[src/rtl/mem_stage_if.sv]
// Signal bundle of the memory stage: execute handshake, data-memory bus and
// writeback result. The stage itself connects through the master modport;
// the surrounding pipeline/memory environment uses the slave modport.
interface mem_stage_if;
    // execute -> memory stage
    logic        ex_valid_i;
    logic        ex_ready_o;
    logic [31:0] ex_alu_i;
    logic [31:0] ex_store_data_i;
    logic [4:0]  ex_rd_i;
    logic [2:0]  ex_funct3_i;
    logic        ex_load_i;
    logic        ex_store_i;
    logic        ex_wb_en_i;
    // memory stage <-> data memory
    logic        dmem_req_o;
    logic        dmem_we_o;
    logic [31:0] dmem_addr_o;
    logic [3:0]  dmem_be_o;
    logic [31:0] dmem_wdata_o;
    logic        dmem_gnt_i;
    logic        dmem_rvalid_i;
    logic [31:0] dmem_rdata_i;
    // memory stage -> writeback
    logic        wb_valid_o;
    logic        wb_we_o;
    logic [4:0]  wb_rd_o;
    logic [31:0] wb_data_o;
    logic        misaligned_o;
    logic        bus_err_o;

    modport master (
        input  ex_valid_i, ex_alu_i, ex_store_data_i, ex_rd_i, ex_funct3_i,
               ex_load_i, ex_store_i, ex_wb_en_i,
               dmem_gnt_i, dmem_rvalid_i, dmem_rdata_i,
        output ex_ready_o,
               dmem_req_o, dmem_we_o, dmem_addr_o, dmem_be_o, dmem_wdata_o,
               wb_valid_o, wb_we_o, wb_rd_o, wb_data_o, misaligned_o, bus_err_o
    );

    modport slave (
        output ex_valid_i, ex_alu_i, ex_store_data_i, ex_rd_i, ex_funct3_i,
               ex_load_i, ex_store_i, ex_wb_en_i,
               dmem_gnt_i, dmem_rvalid_i, dmem_rdata_i,
        input  ex_ready_o,
               dmem_req_o, dmem_we_o, dmem_addr_o, dmem_be_o, dmem_wdata_o,
               wb_valid_o, wb_we_o, wb_rd_o, wb_data_o, misaligned_o, bus_err_o
    );
endinterface

[src/rtl/mem_stage.sv]
// RV32I memory-access stage: passes ALU results through, runs one
// request/grant/response data-memory transaction per load/store, aligns and
// extends load data, flags misaligned/illegal accesses and bounds every
// transaction with a timeout. The writeback bundle is registered.
module mem_stage #(
    parameter int unsigned WAIT_MAX = 16
) (
    input  logic        clk_i,
    input  logic        rst_i,
    mem_stage_if.master bus
);
    localparam int unsigned      CNT_W   = $clog2(WAIT_MAX + 1);
    localparam logic [CNT_W-1:0] CNT_MAX = CNT_W'(WAIT_MAX);
    localparam logic [CNT_W-1:0] CNT_ONE = CNT_W'(1);

    typedef enum logic [1:0] {
        S_IDLE = 2'd0,
        S_REQ  = 2'd1,
        S_WAIT = 2'd2
    } state_e;

    // Width code / alignment legality; stores only have 000/001/010.
    function automatic logic f_legal(input logic ld, input logic st,
                                     input logic [2:0] f3, input logic [1:0] off);
        logic ok;
        case (f3)
            3'b000, 3'b100: ok = 1'b1;
            3'b001, 3'b101: ok = (off[0] == 1'b0);
            3'b010:         ok = (off == 2'b00);
            default:        ok = 1'b0;
        endcase
        return ok & ~(ld & st) & ~(st & f3[2]);
    endfunction

    // Byte enables: loads always read the whole word.
    function automatic logic [3:0] f_be(input logic ld, input logic [2:0] f3,
                                        input logic [1:0] off);
        logic [3:0] be;
        if (ld) begin
            be = 4'b1111;
        end else begin
            case (f3[1:0])
                2'b00:   be = 4'b0001 << off;
                2'b01:   be = 4'b0011 << {off[1], 1'b0};
                default: be = 4'b1111;
            endcase
        end
        return be;
    endfunction

    // Store data replicated across all lanes so the byte enables pick the lane.
    function automatic logic [31:0] f_wdata(input logic [2:0] f3, input logic [31:0] d);
        logic [31:0] w;
        case (f3[1:0])
            2'b00:   w = {4{d[7:0]}};
            2'b01:   w = {2{d[15:0]}};
            default: w = d;
        endcase
        return w;
    endfunction

    // Select the addressed byte/half from the read word and extend it.
    function automatic logic [31:0] f_load(input logic [2:0] f3, input logic [1:0] off,
                                           input logic [31:0] rdata);
        logic [31:0] sh;
        logic [31:0] r;
        sh = rdata >> {off, 3'b000};
        case (f3)
            3'b000:  r = {{24{sh[7]}}, sh[7:0]};
            3'b001:  r = {{16{sh[15]}}, sh[15:0]};
            3'b100:  r = {24'd0, sh[7:0]};
            3'b101:  r = {16'd0, sh[15:0]};
            default: r = sh;
        endcase
        return r;
    endfunction

    state_e           state_r, state_nxt_s;
    logic [CNT_W-1:0] cnt_r;
    logic             is_mem_s, legal_s;
    logic             accept_s, mem_go_s, fault_s, done_s, timeout_s;

    logic             load_r;
    logic [2:0]       funct3_r;
    logic [1:0]       off_r;
    logic [4:0]       rd_r;
    logic             dmem_we_r;
    logic [31:0]      dmem_addr_r;
    logic [3:0]       dmem_be_r;
    logic [31:0]      dmem_wdata_r;
    logic             wb_valid_r, wb_we_r, misaligned_r, bus_err_r;
    logic [4:0]       wb_rd_r;
    logic [31:0]      wb_data_r;

    assign is_mem_s = bus.ex_load_i | bus.ex_store_i;
    assign legal_s  = f_legal(bus.ex_load_i, bus.ex_store_i, bus.ex_funct3_i, bus.ex_alu_i[1:0]);

    // Next-state and event decode for the IDLE/REQ/WAIT transaction FSM.
    always_comb begin
        state_nxt_s = state_r;
        accept_s    = 1'b0;
        mem_go_s    = 1'b0;
        fault_s     = 1'b0;
        done_s      = 1'b0;
        timeout_s   = 1'b0;
        case (state_r)
            S_IDLE: begin
                if (bus.ex_valid_i) begin
                    accept_s = 1'b1;
                    if (!is_mem_s) begin
                        state_nxt_s = S_IDLE;
                    end else if (legal_s) begin
                        mem_go_s    = 1'b1;
                        state_nxt_s = S_REQ;
                    end else begin
                        fault_s     = 1'b1;
                        state_nxt_s = S_IDLE;
                    end
                end else begin
                    state_nxt_s = S_IDLE;
                end
            end
            S_REQ: begin
                if (cnt_r == CNT_MAX) begin
                    timeout_s   = 1'b1;
                    state_nxt_s = S_IDLE;
                end else if (bus.dmem_gnt_i) begin
                    state_nxt_s = S_WAIT;
                end else begin
                    state_nxt_s = S_REQ;
                end
            end
            S_WAIT: begin
                // A response in the timeout cycle still completes normally.
                if (bus.dmem_rvalid_i) begin
                    done_s      = 1'b1;
                    state_nxt_s = S_IDLE;
                end else if (cnt_r == CNT_MAX) begin
                    timeout_s   = 1'b1;
                    state_nxt_s = S_IDLE;
                end else begin
                    state_nxt_s = S_WAIT;
                end
            end
            default: state_nxt_s = S_IDLE;
        endcase
    end

    // FSM state register.
    always_ff @(posedge clk_i or posedge rst_i) begin
        if (rst_i) begin
            state_r <= S_IDLE;
        end else begin
            state_r <= state_nxt_s;
        end
    end

    // Transaction timeout counter: cleared on entering REQ, counts in REQ/WAIT.
    always_ff @(posedge clk_i or posedge rst_i) begin
        if (rst_i) begin
            cnt_r <= '0;
        end else if (mem_go_s || done_s || timeout_s) begin
            cnt_r <= '0;
        end else if (state_r != S_IDLE) begin
            cnt_r <= cnt_r + CNT_ONE;
        end else begin
            cnt_r <= cnt_r;
        end
    end

    // Latch the accepted memory op and produce the one-cycle writeback bundle.
    always_ff @(posedge clk_i or posedge rst_i) begin
        if (rst_i) begin
            load_r       <= 1'b0;
            funct3_r     <= 3'd0;
            off_r        <= 2'd0;
            rd_r         <= 5'd0;
            dmem_we_r    <= 1'b0;
            dmem_addr_r  <= 32'd0;
            dmem_be_r    <= 4'd0;
            dmem_wdata_r <= 32'd0;
            wb_valid_r   <= 1'b0;
            wb_we_r      <= 1'b0;
            wb_rd_r      <= 5'd0;
            wb_data_r    <= 32'd0;
            misaligned_r <= 1'b0;
            bus_err_r    <= 1'b0;
        end else begin
            wb_valid_r   <= 1'b0;
            wb_we_r      <= 1'b0;
            misaligned_r <= 1'b0;
            bus_err_r    <= 1'b0;
            if (accept_s && !is_mem_s) begin
                wb_valid_r <= 1'b1;
                wb_we_r    <= bus.ex_wb_en_i & (bus.ex_rd_i != 5'd0);
                wb_rd_r    <= bus.ex_rd_i;
                wb_data_r  <= bus.ex_alu_i;
            end else if (fault_s) begin
                wb_valid_r   <= 1'b1;
                misaligned_r <= 1'b1;
                wb_rd_r      <= bus.ex_rd_i;
                wb_data_r    <= bus.ex_alu_i;
            end else if (mem_go_s) begin
                load_r       <= bus.ex_load_i;
                funct3_r     <= bus.ex_funct3_i;
                off_r        <= bus.ex_alu_i[1:0];
                rd_r         <= bus.ex_rd_i;
                dmem_we_r    <= bus.ex_store_i;
                dmem_addr_r  <= {bus.ex_alu_i[31:2], 2'b00};
                dmem_be_r    <= f_be(bus.ex_load_i, bus.ex_funct3_i, bus.ex_alu_i[1:0]);
                dmem_wdata_r <= f_wdata(bus.ex_funct3_i, bus.ex_store_data_i);
            end else if (done_s) begin
                wb_valid_r <= 1'b1;
                wb_we_r    <= load_r & (rd_r != 5'd0);
                wb_rd_r    <= rd_r;
                wb_data_r  <= load_r ? f_load(funct3_r, off_r, bus.dmem_rdata_i) : 32'd0;
            end else if (timeout_s) begin
                wb_valid_r <= 1'b1;
                bus_err_r  <= 1'b1;
                wb_rd_r    <= rd_r;
                wb_data_r  <= 32'd0;
            end else begin
                wb_rd_r    <= wb_rd_r;
                wb_data_r  <= wb_data_r;
            end
        end
    end

    assign bus.ex_ready_o   = (state_r == S_IDLE);
    assign bus.dmem_req_o   = (state_r == S_REQ);
    assign bus.dmem_we_o    = dmem_we_r;
    assign bus.dmem_addr_o  = dmem_addr_r;
    assign bus.dmem_be_o    = dmem_be_r;
    assign bus.dmem_wdata_o = dmem_wdata_r;
    assign bus.wb_valid_o   = wb_valid_r;
    assign bus.wb_we_o      = wb_we_r;
    assign bus.wb_rd_o      = wb_rd_r;
    assign bus.wb_data_o    = wb_data_r;
    assign bus.misaligned_o = misaligned_r;
    assign bus.bus_err_o    = bus_err_r;
endmodule

[src/flat_wrapper.sv]
// flat-port wrapper written by rule: the top's interface ports become plain ports
module mem_stage_flat 
#(
    parameter int unsigned WAIT_MAX = 16
)
  (clk_i, rst_i, bus_ex_valid_i, bus_ex_alu_i, bus_ex_store_data_i, bus_ex_rd_i, bus_ex_funct3_i, bus_ex_load_i, bus_ex_store_i, bus_ex_wb_en_i, bus_dmem_gnt_i, bus_dmem_rvalid_i, bus_dmem_rdata_i, bus_ex_ready_o, bus_dmem_req_o, bus_dmem_we_o, bus_dmem_addr_o, bus_dmem_be_o, bus_dmem_wdata_o, bus_wb_valid_o, bus_wb_we_o, bus_wb_rd_o, bus_wb_data_o, bus_misaligned_o, bus_bus_err_o);
  mem_stage_if bus_i ();
  input  logic clk_i;
  input  logic rst_i;
  input wire logic [$bits(bus_i.ex_valid_i)-1:0] bus_ex_valid_i;
  input wire logic [$bits(bus_i.ex_alu_i)-1:0] bus_ex_alu_i;
  input wire logic [$bits(bus_i.ex_store_data_i)-1:0] bus_ex_store_data_i;
  input wire logic [$bits(bus_i.ex_rd_i)-1:0] bus_ex_rd_i;
  input wire logic [$bits(bus_i.ex_funct3_i)-1:0] bus_ex_funct3_i;
  input wire logic [$bits(bus_i.ex_load_i)-1:0] bus_ex_load_i;
  input wire logic [$bits(bus_i.ex_store_i)-1:0] bus_ex_store_i;
  input wire logic [$bits(bus_i.ex_wb_en_i)-1:0] bus_ex_wb_en_i;
  input wire logic [$bits(bus_i.dmem_gnt_i)-1:0] bus_dmem_gnt_i;
  input wire logic [$bits(bus_i.dmem_rvalid_i)-1:0] bus_dmem_rvalid_i;
  input wire logic [$bits(bus_i.dmem_rdata_i)-1:0] bus_dmem_rdata_i;
  output wire logic [$bits(bus_i.ex_ready_o)-1:0] bus_ex_ready_o;
  output wire logic [$bits(bus_i.dmem_req_o)-1:0] bus_dmem_req_o;
  output wire logic [$bits(bus_i.dmem_we_o)-1:0] bus_dmem_we_o;
  output wire logic [$bits(bus_i.dmem_addr_o)-1:0] bus_dmem_addr_o;
  output wire logic [$bits(bus_i.dmem_be_o)-1:0] bus_dmem_be_o;
  output wire logic [$bits(bus_i.dmem_wdata_o)-1:0] bus_dmem_wdata_o;
  output wire logic [$bits(bus_i.wb_valid_o)-1:0] bus_wb_valid_o;
  output wire logic [$bits(bus_i.wb_we_o)-1:0] bus_wb_we_o;
  output wire logic [$bits(bus_i.wb_rd_o)-1:0] bus_wb_rd_o;
  output wire logic [$bits(bus_i.wb_data_o)-1:0] bus_wb_data_o;
  output wire logic [$bits(bus_i.misaligned_o)-1:0] bus_misaligned_o;
  output wire logic [$bits(bus_i.bus_err_o)-1:0] bus_bus_err_o;
  assign bus_i.ex_valid_i = bus_ex_valid_i;
  assign bus_i.ex_alu_i = bus_ex_alu_i;
  assign bus_i.ex_store_data_i = bus_ex_store_data_i;
  assign bus_i.ex_rd_i = bus_ex_rd_i;
  assign bus_i.ex_funct3_i = bus_ex_funct3_i;
  assign bus_i.ex_load_i = bus_ex_load_i;
  assign bus_i.ex_store_i = bus_ex_store_i;
  assign bus_i.ex_wb_en_i = bus_ex_wb_en_i;
  assign bus_i.dmem_gnt_i = bus_dmem_gnt_i;
  assign bus_i.dmem_rvalid_i = bus_dmem_rvalid_i;
  assign bus_i.dmem_rdata_i = bus_dmem_rdata_i;
  assign bus_ex_ready_o = bus_i.ex_ready_o;
  assign bus_dmem_req_o = bus_i.dmem_req_o;
  assign bus_dmem_we_o = bus_i.dmem_we_o;
  assign bus_dmem_addr_o = bus_i.dmem_addr_o;
  assign bus_dmem_be_o = bus_i.dmem_be_o;
  assign bus_dmem_wdata_o = bus_i.dmem_wdata_o;
  assign bus_wb_valid_o = bus_i.wb_valid_o;
  assign bus_wb_we_o = bus_i.wb_we_o;
  assign bus_wb_rd_o = bus_i.wb_rd_o;
  assign bus_wb_data_o = bus_i.wb_data_o;
  assign bus_misaligned_o = bus_i.misaligned_o;
  assign bus_bus_err_o = bus_i.bus_err_o;
  mem_stage #(.WAIT_MAX(WAIT_MAX)) u_core (.clk_i(clk_i), .rst_i(rst_i), .bus(bus_i));
endmodule
[config.mk]
export PLATFORM = ihp-sg13g2
export DESIGN_NAME = mem_stage_flat
export DESIGN_NICKNAME = d
export VERILOG_FILES = /design/src/rtl/mem_stage_if.sv /design/src/rtl/mem_stage.sv /design/src/flat_wrapper.sv
export SDC_FILE = /design/constraint.sdc
export NUM_CORES = 1
export LEC_CHECK = 0
export ABC_AREA = 1
export BUFFER_PORTS_ARGS = -buffer_cell sg13g2_buf_4
export CAP_MARGIN = 20
export CORE_MARGIN = 17
export CORE_UTILIZATION = 47
export CTS_CLUSTER_DIAMETER = 120
export CTS_CLUSTER_SIZE = 7
export DETAILED_ROUTE_END_ITERATION = 10
export PLACE_DENSITY = 0.78
export SLEW_MARGIN = 20
export SYNTH_ARGS = -nofsm -noshare
export SYNTH_HDL_FRONTEND = slang
export SYNTH_SLANG_ARGS = --single-unit
[constraint.sdc]
create_clock -name clk_i -period 2.7 [get_ports clk_i]
set_input_delay 0.27 -clock clk_i [delete_from_list [all_inputs] [get_ports clk_i]]
set_output_delay 0.27 -clock clk_i [all_outputs]
set_load 0.05 [all_outputs]
==> reports/qor.yml, run 1 <==
status: "finished, violations left"
violations: "fanout limit"
placed_area_mm2: 0.01493
dieArea_mm2: 0.03652
cts_setup_buffers: 0
hpwl_um: 23810
end_kind: "register"
dieHeight_um: 191.1
crit_required_ns: 2.93
setup_slack_ns: 1.100
hold_depth: 3
utilization: 0.6783
synth_top_area_share: 0.5321
p_seq_frac: 0.417
ys.flop_type: "dfrbpq_1"
cellPowerDensity_mw_per_mm2: 526.0
pwr-share-clk: 0.281
synth_largest_area_cell: "dfrbpq_1"
relSlewSlack: 0.8348
cts_buffers: 49
grt_max_degree: 17
rows: 41
wl_metal2_um: 15830
start_util: 0.4784
grt_pass1_vias: 6033
clk_latency_ns: 0.37
num_antenna_cells: 0
power_frac_comb: 0.302
clk_pin_slew_ns: 0.02
area_growth_pct: 41.79
syn_area_per_cell_um2: 16.34
ir_drop_mv: 6.696
dieWidth_um: 191.1
ys_seq_elements: 126
finalClockSkew_ns: 0.004889
final_layout_size_suffix_gt1_frac: 0.2875
grtUsageTotal: 0.1065
tightest_slew_ns: 0.4142
synthTopCellsByArea: "dfrbpq_1 53%, nand2_1 9.1%, mux2_1 8.4%"
start_kind: "register"
power.internal_w: 0.006105
power.leakage_nw: 634.1
drt_iter0_markers: 413
cp_max_fo: 8
fmax_mhz: 624.9
place.gp.congestion: 0.5941
fillers: 1172
seq_area_frac_synth: 0.5321
drv_fanout: 1
port_buffers: 221
arrival_ns: 1.83
clock_sinks: 126
period_minus_slack_ns: 1.600
syn_inst: 710
cts_tree: "built"
crit_type: "register to register"
final_cell_area_mm2: 0.01645
n_tap_cell: 0
yosys_warnings: 1
overflow: 0
antenna_left: 0
cap_violations: 0
fin_nets: 1131
rsz0062_at_grt: "no"
core_mm2: 0.02425
grt_pass1_wl_um: 43370
io_pins: 224
hold_viol: 0
wl_metal3_um: 12060
setup_viol: 0
top_layer: "Metal4"
antenna_found_initial: 0
pre_cts_ws_ns: 1.023
ctsHtreeMaxLevel: 5
switching_share: 0.2944
ys_types: 28
cts_buffer_depth: 3
dr_total_vias: 5817
syn_area_mm2: 0.01160
reg2regPathDepth: 8
wl_per_cell_um: 28.39
power.total_w: 0.008653
root_buffer: "buf_8"
routed_wl_um: 28930
wl_metal4_um: 1034
viasPerCell: 5.709
period_share: 0.5927
cts_hold_buffers: 0
first_pass_iters: 4
switching_power_w: 0.002547
drcViolationCount: 0
slew_violations: 0
min-delay-path-class: "input port to register"
cts_resized: 0
fin_tns_setup_ns: 0
Yosys cell counts, drive strengths merged (2+ instances only):
cell,instances
nand3,63
nor3,13
dfrbpq,126
a21o,2
xnor2,2
nand2b,18
inv,52
nor2,42
nand4,5
mux2,54
a22oi,7
nand2,158
o21ai,71
buf,45
nor2b,4
a21oi,45
registers in the layout, indices dropped and copies added, names as in the netlist:
name and cells:
u_core.cnt_r 5, u_core.bus.dmem_we_o 1, u_core.bus.bus_err_o 1, u_core.rd_r 5
u_core.bus.dmem_wdata_o 32, u_core.bus.wb_rd_o 5, u_core.bus.dmem_be_o 4, u_core.bus.wb_data_o 32
u_core.bus.wb_we_o 1, u_core.state_r 2, u_core.off_r 2, u_core.bus.dmem_addr_o 30
u_core.funct3_r 3, u_core.bus.misaligned_o 1, u_core.bus.wb_valid_o 1, u_core.load_r 1
per-stage QoR:
step | std cells | hold WS, ns
floorplan | 711 | 0.2679
global placement | 968 | 0.2818
detailed placement | 968 | 0.2838
CTS | 1019 | 0.06426
global route | 1019 | 0.06487
finish | 1019 | 0.08695
cells in the final DEF, fill, tap and decap left out, types with 2 or more instances in the layout:
cell	synthesis	final
nor2_2	4	4
o21ai_1	71	71
nand3_1	63	63
a21o_1	2	2
inv_1	48	50
nor3_1	12	12
xnor2_1	2	2
a22oi_1	7	7
buf_16	0	16
nand2_1	146	146
nor2_1	38	38
a21oi_1	44	44
inv_2	3	3
mux2_1	54	54
nand2b_1	18	18
buf_1	14	80
buf_4	11	221
dfrbpq_1	126	126
nor2b_1	4	4
buf_8	2	33
tielo	1	2
nand4_1	5	5
nand2_2	12	12
critical path, stage by stage (launching register included):
cell	delay [ns]
dfrbpq_1	0.19
nor2_2	0.11
inv_2	0.08
nor3_2	0.13
nand3_1	0.27
buf_1	0.22
buf_1	0.19
buf_1	0.17
o21ai_1	0.10
cell type report:
cell class | count | area [µm²] | area share
multi-input cells | 486 | 4656 | 0.2830
inverters | 52 | 293.9 | 0.01787
tie cells | 2 | 14.52 | 0.0008824
clock buffers | 49 | 1504 | 0.09144
clock inverters | 2 | 10.89 | 0.0006618
repair buffers | 302 | 3798 | 0.2309
flip-flops and latches | 126 | 6173 | 0.3752
power by group through the flow:
stage / Clock, W / Combinational [W] / Sequential [W]
after floorplan: 0 / 0.000781 / 0.00443
after CTS: 0.00246 / 0.00263 / 0.00362
final: 0.00243 / 0.00261 / 0.00361
after global placement: 0 / 0.00260 / 0.00361
after detailed placement: 0 / 0.00262 / 0.00362
after global routing: 0.00254 / 0.00277 / 0.00366
path summary, 6_finish.rpt:
path	startpoint	to	slack (ns)
setup / recovery	u_core.state_r[1]	u_core.bus.dmem_wdata_o[31]	1.10
hold / removal	bus_ex_wb_en_i	u_core.bus.wb_we_o	0.09
setup reg to reg	u_core.state_r[1]	u_core.bus.dmem_wdata_o[31]	1.10
hold reg to reg	u_core.bus.dmem_wdata_o[18]	u_core.bus.dmem_wdata_o[18]	0.29
max in group asynchronous	rst_i	u_core.state_r[1]	1.68
min in group asynchronous	rst_i	u_core.rd_r[0]	0.27
per-layer routing:
layer | global-route usage | vias up
Metal5 | 0 | -
Metal4 | 0.002078 | 0
Metal3 | 0.1582 | 127
Metal2 | 0.2796 | 2609
Metal1 | - | 3081
cells by family after synthesis:
group	count (synthesis)	share of synthesized area
AO/OA/AOI/OAI	125	0.09992
flip-flops	126	0.5321
buffers and inverters	97	0.06600
XOR/XNOR	3	0.003754
AND/OR/NAND/NOR	304	0.2132
other	1	0.0006256
multiplexers	54	0.08446
No activity file was read; power rests on OpenSTA's default activity.
==> run 2: changes to the inputs <==
- ABC_AREA: 1 -> 0
- CORE_UTILIZATION: 47 -> 53
- PLACE_DENSITY: 0.78 -> 0.83
- clock period: 2.7 -> 1.5 ns (I/O delays scaled with it)
==> reports/qor.yml, run 2 <==
synth-xor-area-share: 0.004912
hold_slack_ns: 0.005346
yosys.area_share.simple: 0.1923
period_minus_slack_ns: 1.475
pwr-share-clk: 0.282
syn_inst: 688
clk_pin_slew_ns: 0.02
reg2regPathDepth: 8
drcViolationCount: 0
switching_share: 0.2963
n_tap_cell: 0
drv_fanout: 1
slew_violations: 0
cellPowerDensity_mw_per_mm2: 908.1
crit_type: "input port to register"
ir_drop_mv: 12.27
setup_viol: 0
routed_wl_um: 32700
antenna_found_initial: 0
end_kind: "register"
rsz0062_at_grt: "yes"
final_layout_size_suffix_gt1_frac: 0.2811
wl_per_cell_um: 31.05
start_util: 0.5389
tightest_slew_ns: 0.2952
power.leakage_nw: 476.6
synth_commonest_cells: "126 x dfrbpq_1, 94 x o21ai_1, 85 x nand2_1"
dieArea_mm2: 0.03362
cts_buffers: 49
synth_comb_area_leader: "simple AND/OR/NAND/NOR gates"
fin_cells: 1053
synth_compound_area_frac: 0.1252
p_seq_frac: 0.414
fin_tns_setup_ns: 0
core_mm2: 0.02194
pre_cts_ws_ns: 0.09729
cp_max_fo: 8
period_share: 0.9831
ys_seq_elements: 126
port_buffers: 221
final_cell_mix: "225 x buf_4, 126 x dfrbpq_1, 94 x o21ai_1"
cts_tree: "built"
synth_largest_area_cell: "dfrbpq_1"
drt_iter0_markers: 471
dpl.cell_count: 958
hold_viol: 0
synth.most_common_cell: "dfrbpq_1"
grt_pass1_wl_um: 49000
crit_required_ns: 1.74
num_antenna_cells: 0
ctsHtreeMaxLevel: 5
min-delay-path-class: "input port to register"
setup_slack_ns: 0.02541
ys.flop_type: "dfrbpq_1"
status: "finished, violations left"
root_buffer: "buf_8"
viasPerCell: 6.076
hpwl_um: 23960
violations: "fanout limit"
fmax_mhz: 678.2
syn_area_mm2: 0.01182
switching_power_w: 0.004678
grt_max_degree: 17
hold_path_end: "u_core.rd_r[4]"
rr_startpoint: "u_core.state_r[0]"
power_frac_comb: 0.304
dr_total_vias: 6398
fin_nets: 1165
worstHoldStart: "bus_ex_rd_i[4]"
place.gp.congestion: 0.5851
dieWidth_um: 183.3
antenna_left: 0
grtUsageTotal: 0.1287
rows: 39
io_pins: 224
area_growth_pct: 47.08
dieHeight_um: 183.3
synthTopCellsByArea: "dfrbpq_1 52%, o21ai_1 7.2%, mux2_1 5.5%"
power.internal_w: 0.01111
ys_types: 34
grt_pass1_vias: 6493
cts_buffer_depth: 3
r2r_end: "u_core.bus.dmem_addr_o[13]"
hold_depth: 3
relSlewSlack: 0.8823
regToRegSetupSlack_ns: 0.06
yosys_warnings: 1
arrival_ns: 1.72
overflow: 0
finalClockSkew_ns: 0.01322
yosys-mux-area-fraction: 0.07782
cap_violations: 0
layout_commonest_cell: "buf_4"
synth_top_area_share: 0.5222
clk_latency_ns: 0.37
first_pass_iters: 5
utilization: 0.7926
clock_sinks: 126
start_kind: "input port"
syn_area_per_cell_um2: 17.18
seq_area_frac_synth: 0.5222
run 2: changes by cell type in the layout (fill, tap and decap cells not counted), moves of 8 or more:
cell / previous run / this run
a21o_1: 2 / 12
dlygate4sd3_1: 0 / 43
nand2_1: 146 / 85
buf_2: 1 / 16
mux2_1: 54 / 36
nor2_1: 38 / 14
inv_1: 50 / 42
or2_1: 0 / 28
nor2b_1: 4 / 22
o21ai_1: 71 / 94
nand2_2: 12 / 1
and2_1: 0 / 15
run 2: logic make-up after synthesis:
kind of cell              count (synthesis)
xor gates and xnor gates                  4
buffers and inverters                    92
DFF                                     126
other                                     1
and+or+nand+nor                         265
muxes                                    43
AOI/OAI and AO/OA                       157
run 2: worst max path at each step:
stage,startpoint,to,slack (ns),cells past startpoint
2_1_floorplan,rst_i,u_core.bus.bus_err_o,0.04,1
3_3_place_gp,bus_ex_funct3_i[0],u_core.bus.dmem_addr_o[25],0.18,9
3_5_place_dp,bus_ex_funct3_i[0],u_core.bus.dmem_addr_o[24],0.1,8
4_1_cts,u_core.off_r[0],u_core.bus.wb_data_o[19],0.06,6
5_1_grt,u_core.off_r[0],u_core.bus.wb_data_o[20],-0.003,6
6_report,bus_ex_funct3_i[2],u_core.bus.dmem_addr_o[13],0.03,10
run 2: timing repair:
item,4_1_cts,5_1_grt
setup buffers,0,1
hold endpoints to repair,41,2
endpoints found under the setup margin,0,6
hold buffers,41,2
gates resized for setup,0,4
run 2: area by class of cell:
type                    instances  area, µm²
fillers                       808       4551
inverters                      41      225.0
repair buffers                364       4727
multi-input cells             469       4732
clock inverters                 2      10.89
clock buffers                  49       1504
tie cells                       2      14.52
flip-flops and latches        126       6173
run 2: metrics by stage:
stage / instance area [µm²] / power, W
after global routing: 17390 / 0.01631
after detailed placement: 15150 / 0.01120
after floorplan: 11830 / 0.009403
final: 17390 / 0.01579
after CTS: 17340 / 0.01574
after global placement: 15150 / 0.01106
run 2: worst max-delay path: stages:
cell and delay (ns):
dlygate4sd3_1 0.37, buf_4 0.09, or3_1 0.14, and2_1 0.10, or4_1 0.26, buf_2 0.14, buf_2 0.14, buf_1 0.15
nand2_1 0.10, o21ai_1 0.08
run 2: layer usage:
layer / vias to the layer above / wire [µm] / global-route usage / share of wire
Metal5: - / 22 / 0 / 0.00067
Metal4: 2 / 1387 / 0.003876 / 0.042
Metal3: 227 / 14540 / 0.1962 / 0.44
Metal2: 3000 / 16750 / 0.3304 / 0.51
Metal1: 3169 / - / - / -
run 2: power by group through the flow:
stage	logic [W]	clock network, W	registers (W)
after floorplan	0.00148	0	0.00792
after global placement	0.00455	0	0.00651
after detailed placement	0.00466	0	0.00654
after CTS	0.00476	0.00444	0.00653
after global routing	0.00506	0.00464	0.00662
final	0.00480	0.00445	0.00654
==> run 3: changes to the inputs <==
- CORE_UTILIZATION: 53 -> 50
- PLACE_DENSITY: 0.83 -> 0.91
==> reports/qor.yml, run 3 (synthesis gave the netlist of run 2 again) <==
status: "finished, violations left"
violations: "fanout limit"
first_pass_iters: 5
multi_input_area_mm2: 0.004732
seq_area_mm2: 0.006173
grt_pass1_wl_um: 49890
setup_viol: 0
cts_buffer_depth: 3
rows: 40
switching_share: 0.2986
slowest_delay_ns: 0.36
cellPowerDensity_mw_per_mm2: 906.6
power_frac_comb: 0.306
area_growth_pct: 48.15
num_antenna_cells: 0
n_tap_cell: 0
antenna_left: 0
gr-max-usage-layer: "Metal2"
globalRoutemetal4Util: 0.009077
tightest_slew_ns: 0.2874
wl_per_cell_um: 31.89
viasPerCell: 6.296
hpwl_um: 24270
wl_metal3_um: 13280
dieArea_mm2: 0.03525
io_pins: 224
root_buffer: "buf_8"
clk_latency_ns: 0.37
relSlewSlack: 0.8854
start_util: 0.5106
p_seq_frac: 0.412
clk_pin_slew_ns: 0.02
pwr-share-clk: 0.282
start_kind: "input port"
dieHeight_um: 187.8
final_cell_mix: "227 x buf_4, 126 x dfrbpq_1, 94 x o21ai_1"
antenna_found_initial: 0
period_minus_slack_ns: 1.405
hold_viol: 0
place.gp.congestion: 0.5468
period_share: 0.9366
cts_tree: "built"
drt_iter0_markers: 508
cts_buffers: 49
crit_required_ns: 1.73
hold_slack_ns: 0.01204
min-delay-path-class: "input port to register"
core_mm2: 0.02315
grt_util_metal2: 0.3453
wl_metal4_um: 2305
dieWidth_um: 187.8
layout_commonest_cell: "buf_4"
port_buffers: 221
fillers: 850
crit_type: "input port to register"
power.leakage_nw: 551.5
power.internal_w: 0.01114
cp_max_fo: 8
rsz0062_at_grt: "no"
grtUsageTotal: 0.1253
arrival_ns: 1.63
final_layout_size_suffix_gt1_frac: 0.2762
switching_power_w: 0.004741
drcViolationCount: 0
end_kind: "register"
finalClockSkew_ns: 0.007408
ir_drop_mv: 12.22
power.total_w: 0.01588
slew_violations: 0
wl_metal2_um: 18230
grt_max_degree: 17
drv_fanout: 1
fin_nets: 1173
fmax_mhz: 711.8
overflow: 0
grt_pass1_vias: 6561
slowest_stage: "dlygate4sd3_1"
fin_tns_setup_ns: 0
routed_wl_um: 33840
dpl.cell_count: 957
ctsHtreeMaxLevel: 5
cap_violations: 0
path_cells: "dlygate4sd3_1 -> buf_4 -> nor2_2 -> o21ai_1 -> or4_1 -> buf_1 -> buf_1 -> nand2_2 -> nor3_1"
grt_util_metal3: 0.1692
crit_top_cell: "buf_1"
fin_cells: 1061
clock_sinks: 126
dr_total_vias: 6680
==> run 3: changes by cell type in the layout (fill, tap and decap cells not counted) <==
| cell | change |
|---|---|
| buf_1 | +4 |
| dlygate4sd3_1 | +7 |
| buf_4 | +2 |
| buf_2 | -5 |
==> run 3: worst paths after layout <==
path / from / endpoint / slack, ns / cells past startpoint
worst min-delay path: bus_ex_store_data_i[22] / u_core.bus.dmem_wdata_o[22] / 0.01 / 3
max in group asynchronous: rst_i / u_core.cnt_r[0] / 0.91 / 4
worst max register to register: u_core.off_r[1] / u_core.bus.wb_data_o[11] / 0.12 / 7
worst max-delay path: bus_ex_funct3_i[1] / u_core.cnt_r[0] / 0.1 / 9
min in group asynchronous: rst_i / u_core.bus.dmem_addr_o[30] / 0.06 / 2
worst min register to register: u_core.bus.dmem_wdata_o[21] / u_core.bus.dmem_wdata_o[21] / 0.28 / 2
==> run 3: per-layer routing <==
metal,vias to the layer above,part of all wire
Metal1,3174,-
Metal2,3161,0.54
Metal3,341,0.39
Metal4,4,0.068
Metal5,-,0.00071
==> run 3: power groups by stage <==
stage | Combinational, W | Clock, W | Sequential (W)
after global placement | 0.00458 | 0 | 0.00650
after CTS | 0.00480 | 0.00444 | 0.00652
after global routing | 0.00512 | 0.00464 | 0.00663
after detailed placement | 0.00469 | 0 | 0.00653
final | 0.00486 | 0.00447 | 0.00654
after floorplan | 0.00148 | 0 | 0.00792
==> run 3: stage by stage <==
stage	util	instance area [µm²]	setup slack [ns]
final	0.7564	17510	0.09507
after global routing	0.7564	17510	0.001963
after CTS	0.7507	17380	0.05580
after detailed placement	0.6542	15150	0.06260
after global placement	0.6542	15150	0.1076
after floorplan	-	11830	0.03812
==> run 3: layout make-up <==
type	count	share of cell area
tie	2	0.0008288
clock inverter	2	0.0006216
clock buffer	49	0.08589
inverter	41	0.01285
sequential	126	0.3525
timing repair buffer	372	0.2771
multi-input combinational	469	0.2702
==> run 3: worst max-delay path, delay by kind of cell <==
family                 cells  cell delay (ns)
buffers and inverters      4             0.83
and+or+nand+nor            4             0.51
AOI/OAI and AO/OA          1             0.15
==> run 3: timing repair <==
action                                  CTS  global route
hold buffers                             44             6
gates resized for setup                   0             2
endpoints found under the hold margin    45             6
endpoints found under the setup margin    0            19
setup buffers                             0             3
